===== src/rtl/uart_pkg.sv =====
// Shared UART definitions: default word/FIFO sizes, pointer-width helper and
// the transmitter state encoding reused across UART blocks.
package uart_pkg;

  localparam int unsigned DATA_LENGTH = 8;
  localparam int unsigned FIFO_DEPTH  = 16;

  // Pointer carries one extra wrap bit above the storage index.
  function automatic int unsigned ptr_width(input int unsigned depth);
    return $clog2(depth) + 1;
  endfunction

  typedef enum logic [1:0] {
    TX_IDLE  = 2'd0,
    TX_START = 2'd1,
    TX_DATA  = 2'd2,
    TX_STOP  = 2'd3
  } tx_state_t;

endpackage


===== src/rtl/uart_fifo_mem.sv =====
// Depth x DataLength storage: one clocked write port, one asynchronous read port.
// No reset; contents are undefined until written.
module uart_fifo_mem #(
  parameter int unsigned DataLength = 8,
  parameter int unsigned Depth      = 16
) (
  input  logic                     i_clk,
  input  logic                     i_write_en,
  input  logic [$clog2(Depth)-1:0] i_write_addr,
  input  logic [DataLength-1:0]    i_data,
  input  logic [$clog2(Depth)-1:0] i_read_addr,
  output logic [DataLength-1:0]    o_data
);

  logic [DataLength-1:0] mem [Depth];

  always_ff @(posedge i_clk) begin
    if (i_write_en) mem[i_write_addr] <= i_data;
  end

  assign o_data = mem[i_read_addr];

endmodule


===== src/rtl/uart_tx_fifo.sv =====
// First-word-fall-through FIFO feeding the UART transmitter.
// Optional sticky overflow/underflow flags when UART_TX_FIFO_ERR_EN is defined.
module uart_tx_fifo
  import uart_pkg::*;
#(
  parameter int unsigned DataLength      = DATA_LENGTH,
  parameter int unsigned Depth           = FIFO_DEPTH,
  parameter int unsigned AlmostFullLevel = 12
) (
  input  logic                       i_clk,
  input  logic                       i_rst,
  input  logic                       i_write_en,
  input  logic [DataLength-1:0]      i_data,
  output logic                       o_full,
  output logic                       o_almost_full,
  output logic [DataLength-1:0]      o_data,
  output logic                       o_empty,
  input  logic                       i_read_en,
`ifdef UART_TX_FIFO_ERR_EN
  input  logic                       i_err_clr,
  output logic                       o_overflow,
  output logic                       o_underflow,
`endif
  output logic [$clog2(Depth):0]     o_count
);

  localparam int unsigned AW = $clog2(Depth);
  localparam int unsigned PW = ptr_width(Depth);

  logic [PW-1:0] wr_ptr, rd_ptr, count;
  logic          wr_fire, rd_fire;

  // Flags come only from registered pointers, so strobes never reach them combinationally.
  assign o_empty       = (wr_ptr == rd_ptr);
  assign o_full        = (wr_ptr[AW-1:0] == rd_ptr[AW-1:0]) && (wr_ptr[AW] != rd_ptr[AW]);
  assign o_almost_full = (count >= PW'(AlmostFullLevel));
  assign o_count       = count;

  assign wr_fire = i_write_en & ~o_full;
  assign rd_fire = i_read_en  & ~o_empty;

  always_ff @(posedge i_clk or posedge i_rst) begin
    if (i_rst) begin
      wr_ptr <= '0;
      rd_ptr <= '0;
      count  <= '0;
    end else begin
      if (wr_fire) wr_ptr <= wr_ptr + PW'(1);
      if (rd_fire) rd_ptr <= rd_ptr + PW'(1);
      case ({wr_fire, rd_fire})
        2'b10:   count <= count + PW'(1);
        2'b01:   count <= count - PW'(1);
        default: count <= count;
      endcase
    end
  end

  uart_fifo_mem #(
    .DataLength(DataLength),
    .Depth     (Depth)
  ) u_mem (
    .i_clk       (i_clk),
    .i_write_en  (wr_fire),
    .i_write_addr(wr_ptr[AW-1:0]),
    .i_data      (i_data),
    .i_read_addr (rd_ptr[AW-1:0]),
    .o_data      (o_data)
  );

`ifdef UART_TX_FIFO_ERR_EN
  // Set term is OR-ed after the clear so a coincident new error keeps the flag.
  always_ff @(posedge i_clk or posedge i_rst) begin
    if (i_rst) begin
      o_overflow  <= 1'b0;
      o_underflow <= 1'b0;
    end else begin
      o_overflow  <= (i_write_en & o_full)  | (o_overflow  & ~i_err_clr);
      o_underflow <= (i_read_en  & o_empty) | (o_underflow & ~i_err_clr);
    end
  end
`endif

endmodule


===== config.mk =====
export PLATFORM = asap7
export DESIGN_NAME = uart_tx_fifo
export DESIGN_NICKNAME = d
export VERILOG_FILES = /design/src/rtl/uart_pkg.sv /design/src/rtl/uart_fifo_mem.sv /design/src/rtl/uart_tx_fifo.sv
export SDC_FILE = /design/constraint.sdc
export NUM_CORES = 1
export LEC_CHECK = 0
export ABC_AREA = 1
export BUFFER_PORTS_ARGS = -buffer_cell BUFx3_ASAP7_75t_R
export CAP_MARGIN = 20
export CORE_MARGIN = 1
export CORE_UTILIZATION = 60
export CORNER = WC
export CTS_BUF_LIST = BUFx16f_ASAP7_75t_R
export CTS_CLUSTER_SIZE = 28
export DETAILED_ROUTE_END_ITERATION = 6
export GPL_TIMING_DRIVEN = 0
export PLACE_DENSITY = 0.8
export SETUP_SLACK_MARGIN = 5.0
export SKIP_LAST_GASP = 1
export SLEW_MARGIN = 40
export SYNTH_ARGS = -nofsm -noshare
export SYNTH_HDL_FRONTEND = slang
export SYNTH_HIERARCHICAL = 1
export SYNTH_MINIMUM_KEEP_SIZE = 0
export SYNTH_SLANG_ARGS = --single-unit

===== constraint.sdc =====
# times in ps, capacitances in fF
create_clock -name i_clk -period 1230 [get_ports i_clk]
set_clock_uncertainty 15 [all_clocks]
set_input_delay 123 -clock i_clk [delete_from_list [all_inputs] [get_ports i_clk]]
set_output_delay 123 -clock i_clk [all_outputs]
set_load 1 [all_outputs]

### Yosys cells after proc, flatten, opt, wreduce, memory -nomap -nowiden

Memory sizes are Yosys's and may differ from the RTL's.
Cells that the tools add are included.

| operators by class | value |
|---|---|
| $add $sub $neg | 4 |
| magnitude comparators | 1 |
| equal/unequal tests | 5 |
| mux-type cells | 3 |
| bitwise logic cells | 4 |
| reduce and logical (&&, ||, !) cells | 2 |

Operator list:

| cell | number |
|---|---|
| adder 5 x 1 -> 5 bit, second input constant | 3 |
| one-hot mux 5 bit (2 select lines) | 1 |
| equality test 5 bit | 1 |
| greater-or-equal comparator 5 x 4 -> 1 bit, second input constant | 1 |
| subtractor 5 x 1 -> 5 bit, second input constant | 1 |
| equality test 4 bit | 1 |
| bitwise AND 1 bit | 2 |
| equality test 2 x 1 -> 1 bit, second input constant | 1 |
| equality test 2 bit, second input constant | 1 |
| 2-to-1 mux 1 bit | 2 |
| NOT 1 bit | 2 |
| nonzero test 2 bit | 1 |
| logical AND 1 bit | 1 |
| != test 1 bit | 1 |

| storage, ports and cells | value |
|---|---|
| bits in registers | 15 |
| RAM bits | 128 |
| output and inout port bits | 16 |
| logic and storage cells | 23 |
| memories | 1 |

Memory list:

| memory | depth | width | rd ports | clocked after Yosys merged registers in | write ports | line | source |
|---|---|---|---|---|---|---|---|
| u_mem.mem | 16 | 8 | 1 | 0 | 1 | uart_fifo_mem.sv:15 | `logic [DataLength-1:0] mem [Depth];` |

### Logic depth before layout (Yosys ltp)

Gate-level depths: netlist of the first run.

| logic depth | value |
|---|---|
| word-level depth | 6 |
| gate-level depth with buffers | 15 |
| depth with buffers taken out | 14 |

### Modules after synthesis

Netlist of the first run, hierarchy kept.

Modules (own cells, without submodules):

| module | times used | cells an instance | area an instance (µm²) | sequential area each (µm²) |
|---|---|---|---|---|
| uart_fifo_mem | 1 | 706 | 96.753 | 37.325 |
| uart_tx_fifo | 1 | 110 | 15.513 | 5.686 |

### Worst setup path before layout of the first run

OpenSTA, ideal clock, no wires.

| timing path | value |
|---|---|
| path type | reg-to-reg |
| from | register rd_ptr[2] |
| to | register count[3], in the netlist o_count[3] |
| setup time | 36.4 ps |
| data arrival time | 581.5 ps |
| data required time | 1,178.6 ps |
| slack | 597.0 ps |
| stages on the path, launching flop included | 14 |
| path buffers | 0 |
| period minus slack after synthesis | 633.0 ps |
| path through | DFFASRHQNx1 XOR2x2 NOR2x1 NAND2x2 OAI21x1 NAND2x1 INVx1 FAx1 INVx1 FAx1 INVx1 AOI21x1 NOR3x1 NOR2x1 |

| between the ends | value |
|---|---|
| cells in the longest elaborated chain, start to end | 6 |
| elaborated cells between the ends (all ways) | 11 |

RTL lines:

| item | line | source |
|---|---|---|
| from (decl) | uart_tx_fifo.sv:30 | `logic [PW-1:0] wr_ptr, rd_ptr, count;` |
| from (signal assigned) | uart_tx_fifo.sv:49 | `if (rd_fire) rd_ptr <= rd_ptr + PW'(1);` |
| equality test 4 bit | uart_tx_fifo.sv:35 | `assign o_full = (wr_ptr[AW-1:0] == rd_ptr[AW-1:0]) && (wr_ptr[AW] != rd_ptr[AW]);` |
| logical AND 1 bit | uart_tx_fifo.sv:35 |  |
| NOT 1 bit | uart_tx_fifo.sv:39 | `assign wr_fire = i_write_en & ~o_full;` |
| bitwise AND 1 bit | uart_tx_fifo.sv:39 |  |
| equality test 2 x 1 -> 1 bit or equality test 2 bit (tied branches) | uart_tx_fifo.sv:50 | `case ({wr_fire, rd_fire})` |
| one-hot mux 5 bit (2 select lines) or nonzero test 2 bit (tied branches) | -- |  |
| to (signal assigned) | uart_tx_fifo.sv:51 | `2'b10: count <= count + PW'(1);` |
| to (signal assigned) | uart_tx_fifo.sv:52 | `2'b01: count <= count - PW'(1);` |
| to (signal assigned) | uart_tx_fifo.sv:53 | `default: count <= count;` |
| to (decl) | uart_tx_fifo.sv:30 |  |

Parallel ways exist; a longest one is shown, timed or not.
A chain may end at the register's enable or synchronous reset.

### Worst setup path after layout of the first run

| timing path | value |
|---|---|
| from | register rd_ptr[0] |
| to | output port o_data[1] |

| between the ends | value |
|---|---|
| cells in the longest elaborated chain, start to end | 1 |

RTL lines:

| item | line | source |
|---|---|---|
| memory (16 x 8 bit) | -- |  |
| to (decl) | uart_tx_fifo.sv:16 | `output logic [DataLength-1:0] o_data,` |

Every way passes these cells.

==> results.md, run 1 <==
- For this design, the CTS-stage hold fixing added 0 buffers.
- The mean instance size in the synthesized netlist is 0.1376 µm².
- The biggest cell delay along the critical path is 122 ps.
- The number of buffers inserted during clock tree synthesis is 17.
- The routed via count is 7,214.
- Detailed routing placed a total of 233 µm of wire on M4.
- For this configuration, the core starts out at a cell density of 0.6111.
- The class of the most critical setup path is reg -> out.
- For this run, the number of Yosys warnings is 33.
- The remaining design rule violation count is 0.
- The worst setup path is launched from a register.
- The class of the worst hold path is in -> async.
- The number of rows created at floorplan is 50.
- The buffer levels on the longest clock path is 2.
- After routing the design area is 124.3 µm².
- The overall track demand over capacity in global routing is 0.1198.
- The die covers 245.8 µm².
- For this design the static power due to leakage is 1406 nW.
- In this run the vertical extent of the chip is 15.68 µm.
- Setup repair after global routing left no endpoint under its margin.
- The flip-flop and latch count after synthesis is 143.
- The H-tree depth is 4.
- After the first detailed-routing iteration, the DRC count stood at 77.
- Dividing the final minimum period by the clock period gives 0.5579.
- The largest area contributor in the synthesized netlist is DFFHQNx1.
- The critical path goes through INVx1 > BUFx6f > BUFx4f > NOR2x1 > OAI21x1 > AOI21x1 > NAND2x1 > NAND2x2 > BUFx3.
- The worst pin sits at a relative slew slack of 0.6400.
- STA classifies the critical path endpoint as a primary output.
- The count of buffer and inverter cells on the critical path is 4.
- The synthesized cell area is 112.3 µm².
- The detailed-routing wirelength on M2 is 860 µm.
- The core region is 183.7 µm².
- TritonCTS built the clock tree.
- The finished layout holds 982 standard cells, fillers aside.
- For this run, the register share of the synthesized area comes to 0.3831.
- Sorting the synthesized cells by area gives the leading types as DFFHQNx1, NAND2x1, OAI21x1.
- Summed over all nets, wire length on M3 after detailed routing comes to 1167 µm.
- The HPWL after detailed placement is 1706 µm.
- Entering global routing, the biggest net connects 17 pins.
- The number of placed instances, taps included, is 951.
- After detailed routing, the average wire length per cell comes to 2.356 µm.
- The destination of the worst register-to-register timing path is o_count[3].
- The highest clock rate is 1457 MHz.
- The final net count is 884.
- The worst register-to-register path begins at rd_ptr[2].
- CTS placed an instance of BUFx16f at the clock tree root.
- The highest-delay cell along the critical path is DFFASRHQNx1.
- STA puts the critical path data required time at 1092 ps.
- Counting instances in the post-synthesis netlist gives the leading cell types as NAND2x1, DFFHQNx1, OAI21x1, AOI21x1, OA21x2.
- The maximum vdd ir drop is 0.001865 V.
- The via count of the first global-routing pass is 6,833.
- The count of endpoints failing hold in the final timing report is 0.
- The synthesized netlist cell count is 816.
- The congestion estimate from routability-driven global placement came to 0.6063.
- After synthesis, the share of flip-flops with an asynchronous set or reset is 0.1049.
- The gate family responsible for the most delay along the worst path is buffers and inverters.
- The count of different cell masters after synthesis is 29.
- The max-capacitance violation count is 0.
- Across all register-to-register paths, the minimum setup slack is 551 ps.
- In this run the power density over the cells is 5881 nW/µm².
- The share of synthesized area in the top cell type comes to 0.3325.
- The setup slack after placement is 553.1 ps.
- The slew at the pin with the worst max-slew slack is 115.2 ps.
- The die is 15.68 µm wide.
- The cell with the most instances after synthesis is NAND2x1.
- The repair_antennas step left the layout with diodes totalling 0.
- On the final layout, the worst hold slack is 36.20 ps.
- The clock slew seen by the registers of the worst setup and hold paths is 17 ps.
- Data arrives at the worst endpoint at 548 ps.
- Before antenna repair, the detailed router went through 4 iterations.
- The area of placed instances is 117.6 µm².
- Setup violations remaining at the end of the flow were counted as 0.
- The share of final-layout standard cells stronger than drive strength 1 is 0.2483.
- The number of pins exceeding their max-slew limit in the final report is 0.
- The relative area change from synthesis to final layout is 10.71%.
- The global-route wire length before repair is 3622 µm.
- Buffers placed on the I/O ports in this run total 19.
- After detailed routing, the total wire length is 2314 µm.
- The number of sinks on the clock net is 143.
- Of all nets on the critical path, the largest fanout is 10.
- The flow ran to the end, and the final reports show no timing, DRC or antenna violations.
- The number of antenna-violating nets in the routed design is 0.
- The ratio of routed vias to standard cells is 7.346.
- The post-cts sizing count is 0.
- The number of setup buffers added after CTS is 0.
- The final global-route overflow total is 0.
- After routing, the total negative slack on setup checks comes to 0 ps.
- The setup slack of the critical path after layout is 543.7 ps.
- In this run the count of I/O pins placed on the die edge is 28.
- The commonest register cell after synthesis is DFFHQNx1.
- For the worst-skew pair, the clock arrives at the later sink with an insertion delay of 82 ps.
- The number of cell instances on the worst register-to-register path is 14.
- The worst path in the final design needs a cycle of 686.3 ps, including I/O delays and setup.
## cell type report
class                      count  area [µm²]
buffer                        59       6.678
clock buffer                  18       5.774
clock inverter                13      0.8894
fill                         920       59.41
inverter                      39       1.793
multi-input combinational    574       60.74
sequential                   143       43.01
tap                          100       2.916
tie                           15      0.6561
timing repair buffer          21       1.837
## stage by stage
step / total power, W / utilization
after floorplan: 0.0005440 / -
after global placement: 0.0005961 / 0.6394
after detailed placement: 0.0006026 / 0.6403
after CTS: 0.0007305 / 0.6766
after global routing: 0.0007534 / 0.6766
final: 0.0007309 / 0.6766
## placed cells by master, fill, tap and decap left out, types with 7 or more instances in the layout
master / netlist / routed
BUFx16f: 0 / 18
AND2x4: 11 / 11
XNOR2x2: 7 / 7
OAI21x1: 123 / 123
XOR2x2: 12 / 12
BUFx2: 22 / 22
AO21x1: 20 / 20
DFFHQNx1: 128 / 128
NAND2x1: 187 / 187
DFFASRHQNx1: 15 / 15
INVx2: 3 / 9
AOI21x1: 92 / 92
AND2x2: 17 / 17
INVx1: 35 / 36
OA21x2: 42 / 42
NOR2x1: 35 / 35
BUFx3: 9 / 30
BUFx6f: 20 / 20
NAND2x2: 13 / 13
TIEHIx1: 1 / 15
## cells by family after synthesis
| logic type | share of synthesized area |
|---|---|
| AOI/OAI and AO/OA | 0.2771 |
| and+or+nand+nor | 0.2284 |
| DFF | 0.3831 |
| buffers and inverters | 0.07545 |
| xor gates and xnor gates | 0.03182 |
| adders and majority gates | 0.003636 |
| other | 0.0003896 |
## worst reg2reg max path: cells and delay by family, from the launching register on
| family | cells | stage delay, ps |
|---|---|---|
| buffers and inverters | 4 | 140 |
| DFF | 1 | 114 |
| and+or+nand+nor | 4 | 109 |
| AOI/OAI and AO/OA | 3 | 108 |
| adders and majority gates | 2 | 89 |
| xor gates and xnor gates | 1 | 69 |
## power by group
part,switching [W],internal (W)
sequential,0.0000468,0.000210
combinational,0.000190,0.000154
clock,0.0000479,0.0000808
## worst max path at each step
stage                   start    endpoint  cells after the start
floorplan           rd_ptr[2]  o_count[3]                     13
global placement    wr_ptr[0]  o_count[3]                     13
detailed placement  rd_ptr[0]  o_count[3]                     14
CTS                 rd_ptr[0]   o_data[1]                      9
global route        rd_ptr[2]  o_count[3]                     14
finish              rd_ptr[0]   o_data[1]                      9
## flip-flops by register name, indices dropped and copies added (netlist names)
register / cells
wr_ptr: 5
u_mem/mem: 128
o_count: 5
rd_ptr: 5
## metal layers
metal	share of wire	up-vias	global-route usage
M1	-	2729	-
M2	0.37	4049	0.2732
M3	0.50	392	0.2457
M4	0.10	44	0.03495
M5	0.023	0	0.02767
M6	0	0	0
M7	0	-	0
Power figures use the tool's default switching activity.
==> run 2, diff against run 1 <==
--- a/config.mk
+++ b/config.mk
@@ -5,17 +5,17 @@
 export SDC_FILE = /design/constraint.sdc
 export NUM_CORES = 1
 export LEC_CHECK = 0
-export ABC_AREA = 1
+export ABC_AREA = 0
 export BUFFER_PORTS_ARGS = -buffer_cell BUFx3_ASAP7_75t_R
 export CAP_MARGIN = 20
 export CORE_MARGIN = 1
-export CORE_UTILIZATION = 60
+export CORE_UTILIZATION = 56
 export CORNER = WC
 export CTS_BUF_LIST = BUFx16f_ASAP7_75t_R
 export CTS_CLUSTER_SIZE = 28
 export DETAILED_ROUTE_END_ITERATION = 6
 export GPL_TIMING_DRIVEN = 0
-export PLACE_DENSITY = 0.8
+export PLACE_DENSITY = 0.78
 export SETUP_SLACK_MARGIN = 5.0
 export SKIP_LAST_GASP = 1
 export SLEW_MARGIN = 40
==> constraint.sdc (replaced) <==
# times in ps, capacitances in fF
create_clock -name i_clk -period 575 [get_ports i_clk]
set_clock_uncertainty 15 [all_clocks]
set_input_delay 57.5 -clock i_clk [delete_from_list [all_inputs] [get_ports i_clk]]
set_output_delay 57.5 -clock i_clk [all_outputs]
set_load 1 [all_outputs]
==> results.md, run 2 <==
- The clock root buffer is BUFx16f (unchanged).
- The power density normalized to cell area came to 13,170 nW/µm² (was 5881 nW/µm²).
- The biggest cell delay along the critical path was 112 ps (was 122 ps).
- The wire length reported by the detailed router is 2409 µm (was 2314 µm).
- The number of buffers inserted during clock tree synthesis was 17 (unchanged).
- The initial cell density of the core is 0.5682 (was 0.6111).
- The TritonCTS clock tree is built (unchanged).
- The number of pins exceeding their max-slew limit in the final report came to 0 (unchanged).
- The cell with the most instances after synthesis is NAND2x1 (unchanged).
- The largest driver fanout on the critical path is 4 (was 10).
- The final instance area is 127.1 µm² (was 124.3 µm²).
- The number of antenna-violating nets in the routed design is 0 (unchanged).
- The largest area contributor in the synthesized netlist is DFFHQNx1 (unchanged).
- The final net count was 923 (was 884).
- The global-route wire length before repair is 3674 µm (was 3622 µm).
- The number of optimization iterations in the first detailed-route pass came to 5 (was 4).
- The overall die area was 252.7 µm² (was 245.8 µm²).
- The count of endpoints failing hold in the final timing report is 0 (unchanged).
- The final period demand of the worst path is 649.4 ps.
- The final HPWL from detailed placement is 1656 µm (was 1706 µm).
- The flip-flop count of the largest register, all copies and words added is 128 (unchanged).
- The fraction of synthesized cell area taken by the top area cell type is 0.3451 (was 0.3325).
- The sequential element share of the synthesized area came to 0.3977 (was 0.3831).
- The checks that failed: negative setup slack.
- The count of input and output buffers was 25 (was 19).
- The clock slew seen by the registers of the worst setup and hold paths is 18 ps (was 17 ps).
- The max-capacitance violation count was 0 (unchanged).
- The number of rows created at floorplan is 51 (was 50).
- The via count of the first global-routing pass is 6,906 (was 6,833).
- The area of combinational cells with multiple inputs is 51.89 µm² (was 60.74 µm²).
- The clock latency on the worst-skew pair is 82 ps (about the same).
- The static leakage came to 1579 nW (was 1406 nW).
- Setup repair after global routing missed its margin: yes (was no).
- The overall track demand over capacity in global routing is 0.1188 (was 0.1198).
- The relative area change from synthesis to final layout is 17.51% (was 10.71%).
- The maximum vdd ir drop is 0.004289 V (was 0.001865 V).
- Critical Path, Cell by Cell: XOR2x2 > OR5x1 > AND3x4 > FAx1 > INVx1 > FAx1 > INVx1 > AND3x1 > OR3x1 > NAND2x1 > XNOR2x2 (was INVx1 > BUFx6f > BUFx4f > NOR2x1 > OAI21x1 > AOI21x1 > NAND2x1 > NAND2x2 > BUFx3).
- The class of the most critical setup path is reg -> reg (was reg -> out).
- Top cells by count, synth: NAND2x1, DFFHQNx1, OA21x2, INVx1, OA211x2 (was NAND2x1, DFFHQNx1, OAI21x1, AOI21x1, OA21x2).
- The number of top-level pins came to 28 (unchanged).
- The synthesized cell area is 108.2 µm² (was 112.3 µm²).
- The setup-violating endpoint count in the final report is 16 (was 0).
- The number of warning messages in the yosys log is 33 (unchanged).
- The largest register by flop count is u_mem/mem (unchanged).
- The sequential cell area is 43.01 µm² (unchanged).
- Cells taking the most area after synthesis: DFFHQNx1, NAND2x1, OA21x2 (was DFFHQNx1, NAND2x1, OAI21x1).
- The mean instance size in the synthesized netlist is 0.1332 µm² (was 0.1376 µm²).
- The class of the worst hold path is in -> reg (was in -> async).
- The routed via count came to 7,764 (was 7,214).
- The buffer levels on the longest clock path was 2 (unchanged).
- The highest-delay cell along the critical path was DFFASRHQNx1 (unchanged).
- The count of different cell masters after synthesis is 38 (was 29).
- The relative max-transition margin is 0.7102 (was 0.6400).
- The startpoint class of the critical path is a register (unchanged).
- The final global-route overflow total was 0 (unchanged).
- The number of violations reported at the end of detailed-routing iteration 0 was 278 (was 77).
- The number of inserted diodes is 0 (unchanged).
- The count of buffer and inverter cells on the critical path is 2 (was 4).
- The critical path capture point type is a register (was primary output).
- The most common cell after layout, fill and taps aside is NAND2x1 (unchanged).
- The ratio of routed vias to standard cells came to 7.597 (was 7.346).
- Most frequent cells in the layout: NAND2x1, DFFHQNx1, OA21x2, INVx1, OA211x2 (was NAND2x1, DFFHQNx1, OAI21x1, AOI21x1, OA21x2).
- The final-layout fill cell count was 890 (was 920).
- The H-tree depth came to 4 (unchanged).
- Outcome: complete, but fails checks (was finished, final reports clean).
- The share of async-settable or async-resettable flops after synthesis was 0.1049 (unchanged).
- The area of placed instances was 114.3 µm² (was 117.6 µm²).
- The maximum number of pins on one net before global-route repair is 17 (unchanged).
- The synthesized netlist cell count came to 812 (was 816).
- The slew at the pin with the worst max-slew slack was 92.75 ps (was 115.2 ps).
- The highest clock rate is 1540 MHz.
- The number of sinks on the clock net is 143 (unchanged).
- The final-layout setup total negative slack came to -349.7 ps (was 0 ps).
- The flip-flop and latch count after synthesis is 143 (unchanged).
- The commonest register cell after synthesis is DFFHQNx1 (unchanged).
- The share of the core filled with cells in the final layout is 0.6677 (was 0.6766).
- The x dimension of the die is 15.90 µm (was 15.68 µm).
- The die height is 15.90 µm (was 15.68 µm).
- The gate family responsible for the most delay along the worst path is simple AND/OR/NAND/NOR gates (was buffers and inverters).
- The data required time of the critical path is 608 ps (was 1092 ps).
- The setup slack of the critical path after layout was -74.43 ps (was 543.7 ps).
- In the finished design, the share of the clock period the worst path needs comes to 1.129.
- The core footprint is 190.4 µm² (was 183.7 µm²).
- The remaining design rule violation count came to 0 (unchanged).
- The routed wire length per instance is 2.357 µm (was 2.356 µm).
- The critical path arrival is 682 ps (was 548 ps).
- The last weighted congestion value of the routability-driven placer is 0.6464 (was 0.6063).
- The share of final-layout standard cells stronger than drive strength 1 is 0.4348 (was 0.2483).
run 2: per-stage QoR:
step | setup slack, ps | cells | total power, W | hold WS [ps]
finish | -74.43 | 1022 | 0.001674 | 5.388
global route | -90.32 | 1022 | 0.001716 | 3.444
CTS | -77.11 | 1020 | 0.001661 | 0.2324
detailed placement | -106.1 | 955 | 0.001292 | 60.66
global placement | -93.88 | 953 | 0.001281 | 71.13
floorplan | -68.82 | 826 | 0.001170 | 55.22
run 2: worst paths after layout:
kind,to,from,cells past startpoint,slack [ps]
max,o_count[3],wr_ptr[3],11,-74
min,u_mem/mem[7][0],i_data[0],2,5
max reg2reg,o_count[3],wr_ptr[3],11,-74
min reg2reg,o_count[4],o_count[4],1,72
max in group asynchronous,wr_ptr[0],i_rst,5,435
min in group asynchronous,rd_ptr[3],i_rst,4,27
run 2: cell families (layout without fill, tap and decap cells):
| logic type | Yosys count | after routing | share of synthesized area |
|---|---|---|---|
| and+or+nand+nor | 255 | 255 | 0.2149 |
| AOI/OAI and AO/OA | 224 | 224 | 0.2253 |
| adders and majority gates | 2 | 2 | 0.003775 |
| DFF | 143 | 143 | 0.3977 |
| other | 1 | 15 | 0.0004044 |
| xor gates and xnor gates | 22 | 22 | 0.03316 |
| buffers and inverters | 165 | 259 | 0.1248 |
run 2: repair_timing:
item                       CTS  global route
setup buffers               28             6
pin swaps                   14            14
setup endpoints to repair   32           126
hold buffers                 1             1
resized for setup           52             6
hold endpoints to repair     4             4
gates cloned                 7             0
run 2: power by group:
part	total (W)	internal, W	leakage (nW)	switching (W)
registers	0.000538	0.000448	451	0.0000894
clock network	0.000298	0.000192	156	0.000105
logic	0.000839	0.000490	972	0.000348
total	0.00167	0.00113	1580	0.000543
run 2: per-layer routing:
metal | wire length, µm | track usage | share of wire
M2 | 867 | 0.2769 | 0.36
M3 | 1205 | 0.2432 | 0.50
M4 | 284 | 0.02994 | 0.12
M5 | 49 | 0.02698 | 0.020
M6 | 2 | 0 | 0.00083
M7 | 0 | 0 | 0
run 2: final cells by class:
type                            instances  area share
Inverter                               92     0.03373
Tap cell                              102     0.02340
Multi-Input combinational cell        503      0.4083
Clock inverter                         10    0.006883
Timing Repair Buffer                   66     0.05346
Tie cell                               15    0.005162
Clock buffer                           20     0.05048
Buffer                                 71     0.08019
Sequential cell                       143      0.3384
==> run 3, diff against run 2 <==
--- a/config.mk
+++ b/config.mk
@@ -5,7 +5,7 @@
 export SDC_FILE = /design/constraint.sdc
 export NUM_CORES = 1
 export LEC_CHECK = 0
-export ABC_AREA = 0
+export ABC_AREA = 1
 export BUFFER_PORTS_ARGS = -buffer_cell BUFx3_ASAP7_75t_R
 export CAP_MARGIN = 20
 export CORE_MARGIN = 1
==> results.md, run 3 (same netlist as run 1, synthesis figures left out) <==
- Outcome: complete, but fails checks (unchanged).
- Failing checks: negative setup slack (unchanged).
- The share of final-layout standard cells stronger than drive strength 1 is 0.2925 (was 0.4348).
- The max-capacitance violation count came to 0 (unchanged).
- The final period demand of the worst path came to 585.0 ps (was 649.4 ps).
- The number of antenna-violating nets in the routed design is 0 (unchanged).
- The final global-route overflow total was 0 (unchanged).
- The via count of the first global-routing pass is 6,845 (was 6,906).
- The overall die area was 261.1 µm² (was 252.7 µm²).
- The maximum number of pins on one net before global-route repair is 17 (unchanged).
- The highest clock rate is 1709 MHz (was 1540 MHz).
- Setup repair after global routing missed its margin: yes (unchanged).
- The setup-violating endpoint count in the final report is 1 (was 16).
- The number of pins exceeding their max-slew limit in the final report came to 0 (unchanged).
- The switching part of the total was 0.3888 (was 0.3241).
- The final period utilization is 1.017 (was 1.129).
- The critical path capture point type is a register (unchanged).
- The TritonCTS clock tree is built (unchanged).
- The H-tree depth is 4 (unchanged).
- The clock root buffer is BUFx16f (unchanged).
- The number of sinks on the clock net is 143 (unchanged).
- The critical register-to-register path startpoint is wr_ptr[3] (unchanged).
- The static leakage is 1503 nW (was 1579 nW).
- The clock slew seen by the registers of the worst setup and hold paths was 17 ps (was 18 ps).
- The reg2reg setup slack is -10 ps (was -74 ps).
- The area of combinational cells with multiple inputs was 60.97 µm² (was 51.89 µm²).
- The slew at the pin with the worst max-slew slack is 120.2 ps (was 92.75 ps).
- The post-layout instance count excluding filler cells came to 1,034 (was 1,022).
- The overall track demand over capacity in global routing is 0.1135 (was 0.1188).
- The die height is 16.16 µm (was 15.90 µm).
- The largest register by flop count was u_mem/mem (unchanged).
- The count of input and output buffers is 19 (was 25).
- The initial cell density of the core came to 0.5673 (was 0.5682).
- The most common cell after layout, fill and taps aside is NAND2x1 (unchanged).
- The number of top-level pins came to 28 (unchanged).
- The number of buffers inserted during clock tree synthesis is 17 (unchanged).
- The number of rows created at floorplan was 52 (was 51).
- The internal power component was 0.0009952 W (was 0.001130 W).
- The end point of the critical path is o_count[3] (unchanged).
- The critical path startpoint is wr_ptr[3] (unchanged).
- The core footprint is 197.9 µm² (was 190.4 µm²).
- The buffer levels on the longest clock path is 2 (unchanged).
- The count of endpoints failing hold in the final timing report was 0 (unchanged).
- The startpoint class of the critical path is a register (unchanged).
- Most frequent cells in the layout: NAND2x1, DFFHQNx1, OAI21x1, AOI21x1, BUFx2 (was NAND2x1, DFFHQNx1, OA21x2, INVx1, OA211x2).
- The class of the worst hold path is in -> reg (unchanged).
- The routed wire length per instance was 2.340 µm (was 2.357 µm).
- The area of placed instances is 117.8 µm² (was 114.3 µm²).
- The routed via count is 7,504 (was 7,764).
- The flip-flop count of the largest register, all copies and words added came to 128 (unchanged).
- The class of the most critical setup path is reg -> reg (unchanged).
- The number of inserted diodes was 0 (unchanged).
- The clock latency on the worst-skew pair is 83 ps (was 82 ps).
- The global-route wire length before repair is 3670 µm (was 3674 µm).
- The maximum vdd ir drop is 0.004356 V (was 0.004289 V).
- The last weighted congestion value of the routability-driven placer is 0.6084 (was 0.6464).
- The remaining design rule violation count is 0 (unchanged).
- The final HPWL from detailed placement came to 1744 µm (was 1656 µm).
- The worst-case hold slack is 18.30 ps (was 5.388 ps).
- The final instance area is 129.6 µm² (was 127.1 µm²).
- The relative max-transition margin is 0.6245 (was 0.7102).
- The number of optimization iterations in the first detailed-route pass is 4 (was 5).
- The x dimension of the die came to 16.16 µm (was 15.90 µm).
- The fraction of power consumed by sequential logic is 0.337 (was 0.321).
- The setup slack of the critical path after layout is -10.03 ps (was -74.43 ps).
- The final net count is 931 (was 923).
- The sequential cell area came to 43.01 µm² (unchanged).
- The final-layout fill cell count is 967 (was 890).
- The number of cell instances on the worst register-to-register path is 14 (was 11).
- The ratio of routed vias to standard cells was 7.257 (was 7.597).
- The part of the power in the clock network is 0.174 (was 0.178).
- The destination of the worst register-to-register timing path is o_count[3] (unchanged).
- The part of the power in combinational logic is 0.489 (was 0.501).
- The data required time of the critical path is 608 ps (about the same).
- The net switching power of the design came to 0.0006340 W (was 0.0005426 W).
- The power density normalized to cell area is 12,580 nW/µm² (was 13,170 nW/µm²).
- The largest driver fanout on the critical path is 4 (unchanged).
- The number of cells after detailed placement is 955 (unchanged).
- The wire length reported by the detailed router came to 2420 µm (was 2409 µm).
- The relative area change from synthesis to final layout was 15.45% (was 17.51%).
- The critical path arrival is 618 ps (was 682 ps).
- The number of violations reported at the end of detailed-routing iteration 0 is 104 (was 278).
run 3: worst max-delay path, cell delays in order (launching register included):
cell and delay (ps):
DFFASRHQNx1 91, BUFx6f 37, XOR2x2 53, NOR2x2 20
NAND2x2 23, OAI21x1 22, NAND2x1 28, INVx2 20
FAx1 40, INVx1 35, FAx1 45, INVx1 38
AOI21x1 35, NOR3x1 26, NOR2x1 21
run 3: layer usage:
layer / vias up / track usage / wire (µm)
M1: 2825 / - / -
M2: 4209 / 0.2624 / 919
M4: 36 / 0.03093 / 226
M6: 0 / 0 / 0
M7: - / 0 / 0
M3: 434 / 0.2364 / 1237
M5: 0 / 0.02048 / 37
run 3: power groups by stage:
stage / Combinational (W) / Sequential (W) / Clock (W)
after detailed placement: 0.000734 / 0.000557 / 0
after global routing: 0.000830 / 0.000557 / 0.000293
after global placement: 0.000724 / 0.000554 / 0
final: 0.000797 / 0.000550 / 0.000284
after CTS: 0.000757 / 0.000549 / 0.000284
after floorplan: 0.000618 / 0.000543 / 0
run 3: what timing repair did:
item	CTS	global route
endpoints found under the hold margin	3	0
hold buffers	2	0
setup buffers	19	27
pin swaps	10	31
cloned	0	2
gates resized for setup	11	26
endpoints found under the setup margin	11	39
run 3: cell type report:
class	instances	share of cell area
Buffer	57	0.05602
Clock buffer	18	0.04454
Clock inverter	14	0.008549
Inverter	39	0.01462
Multi-Input combinational cell	574	0.4704
Sequential cell	143	0.3318
Tap cell	104	0.02340
Tie cell	15	0.005062
Timing Repair Buffer	70	0.04556
run 3: metrics by stage:
step / setup TNS [ps] / setup slack [ps] / total power [W] / util
6_report: -10.03 / -10.03 / 0.001631 / 0.6550
5_1_grt: -69.58 / -33.30 / 0.001679 / 0.6550
4_1_cts: -63.39 / -13.52 / 0.001591 / 0.6384
3_5_place_dp: -153.8 / -79.39 / 0.001291 / 0.5951
3_3_place_gp: -131.8 / -73.04 / 0.001278 / 0.5942
2_1_floorplan: -48.30 / -39.14 / 0.001162 / -
run 3: worst min-delay path by stage:
| stage | startpoint | end | slack, ps | cells past startpoint |
|---|---|---|---|---|
| 3_3_place_gp | u_mem/mem[12][5] | u_mem/mem[12][5] | 60 | 1 |
| 5_1_grt | i_data[0] | u_mem/mem[1][0] | 16 | 3 |
| 6_report | i_data[7] | u_mem/mem[5][7] | 18 | 3 |
| 3_5_place_dp | i_rst | o_count[2] | 58 | 2 |
| 2_1_floorplan | u_mem/mem[12][5] | u_mem/mem[12][5] | 58 | 1 |
| 4_1_cts | i_data[0] | u_mem/mem[1][0] | 17 | 3 |
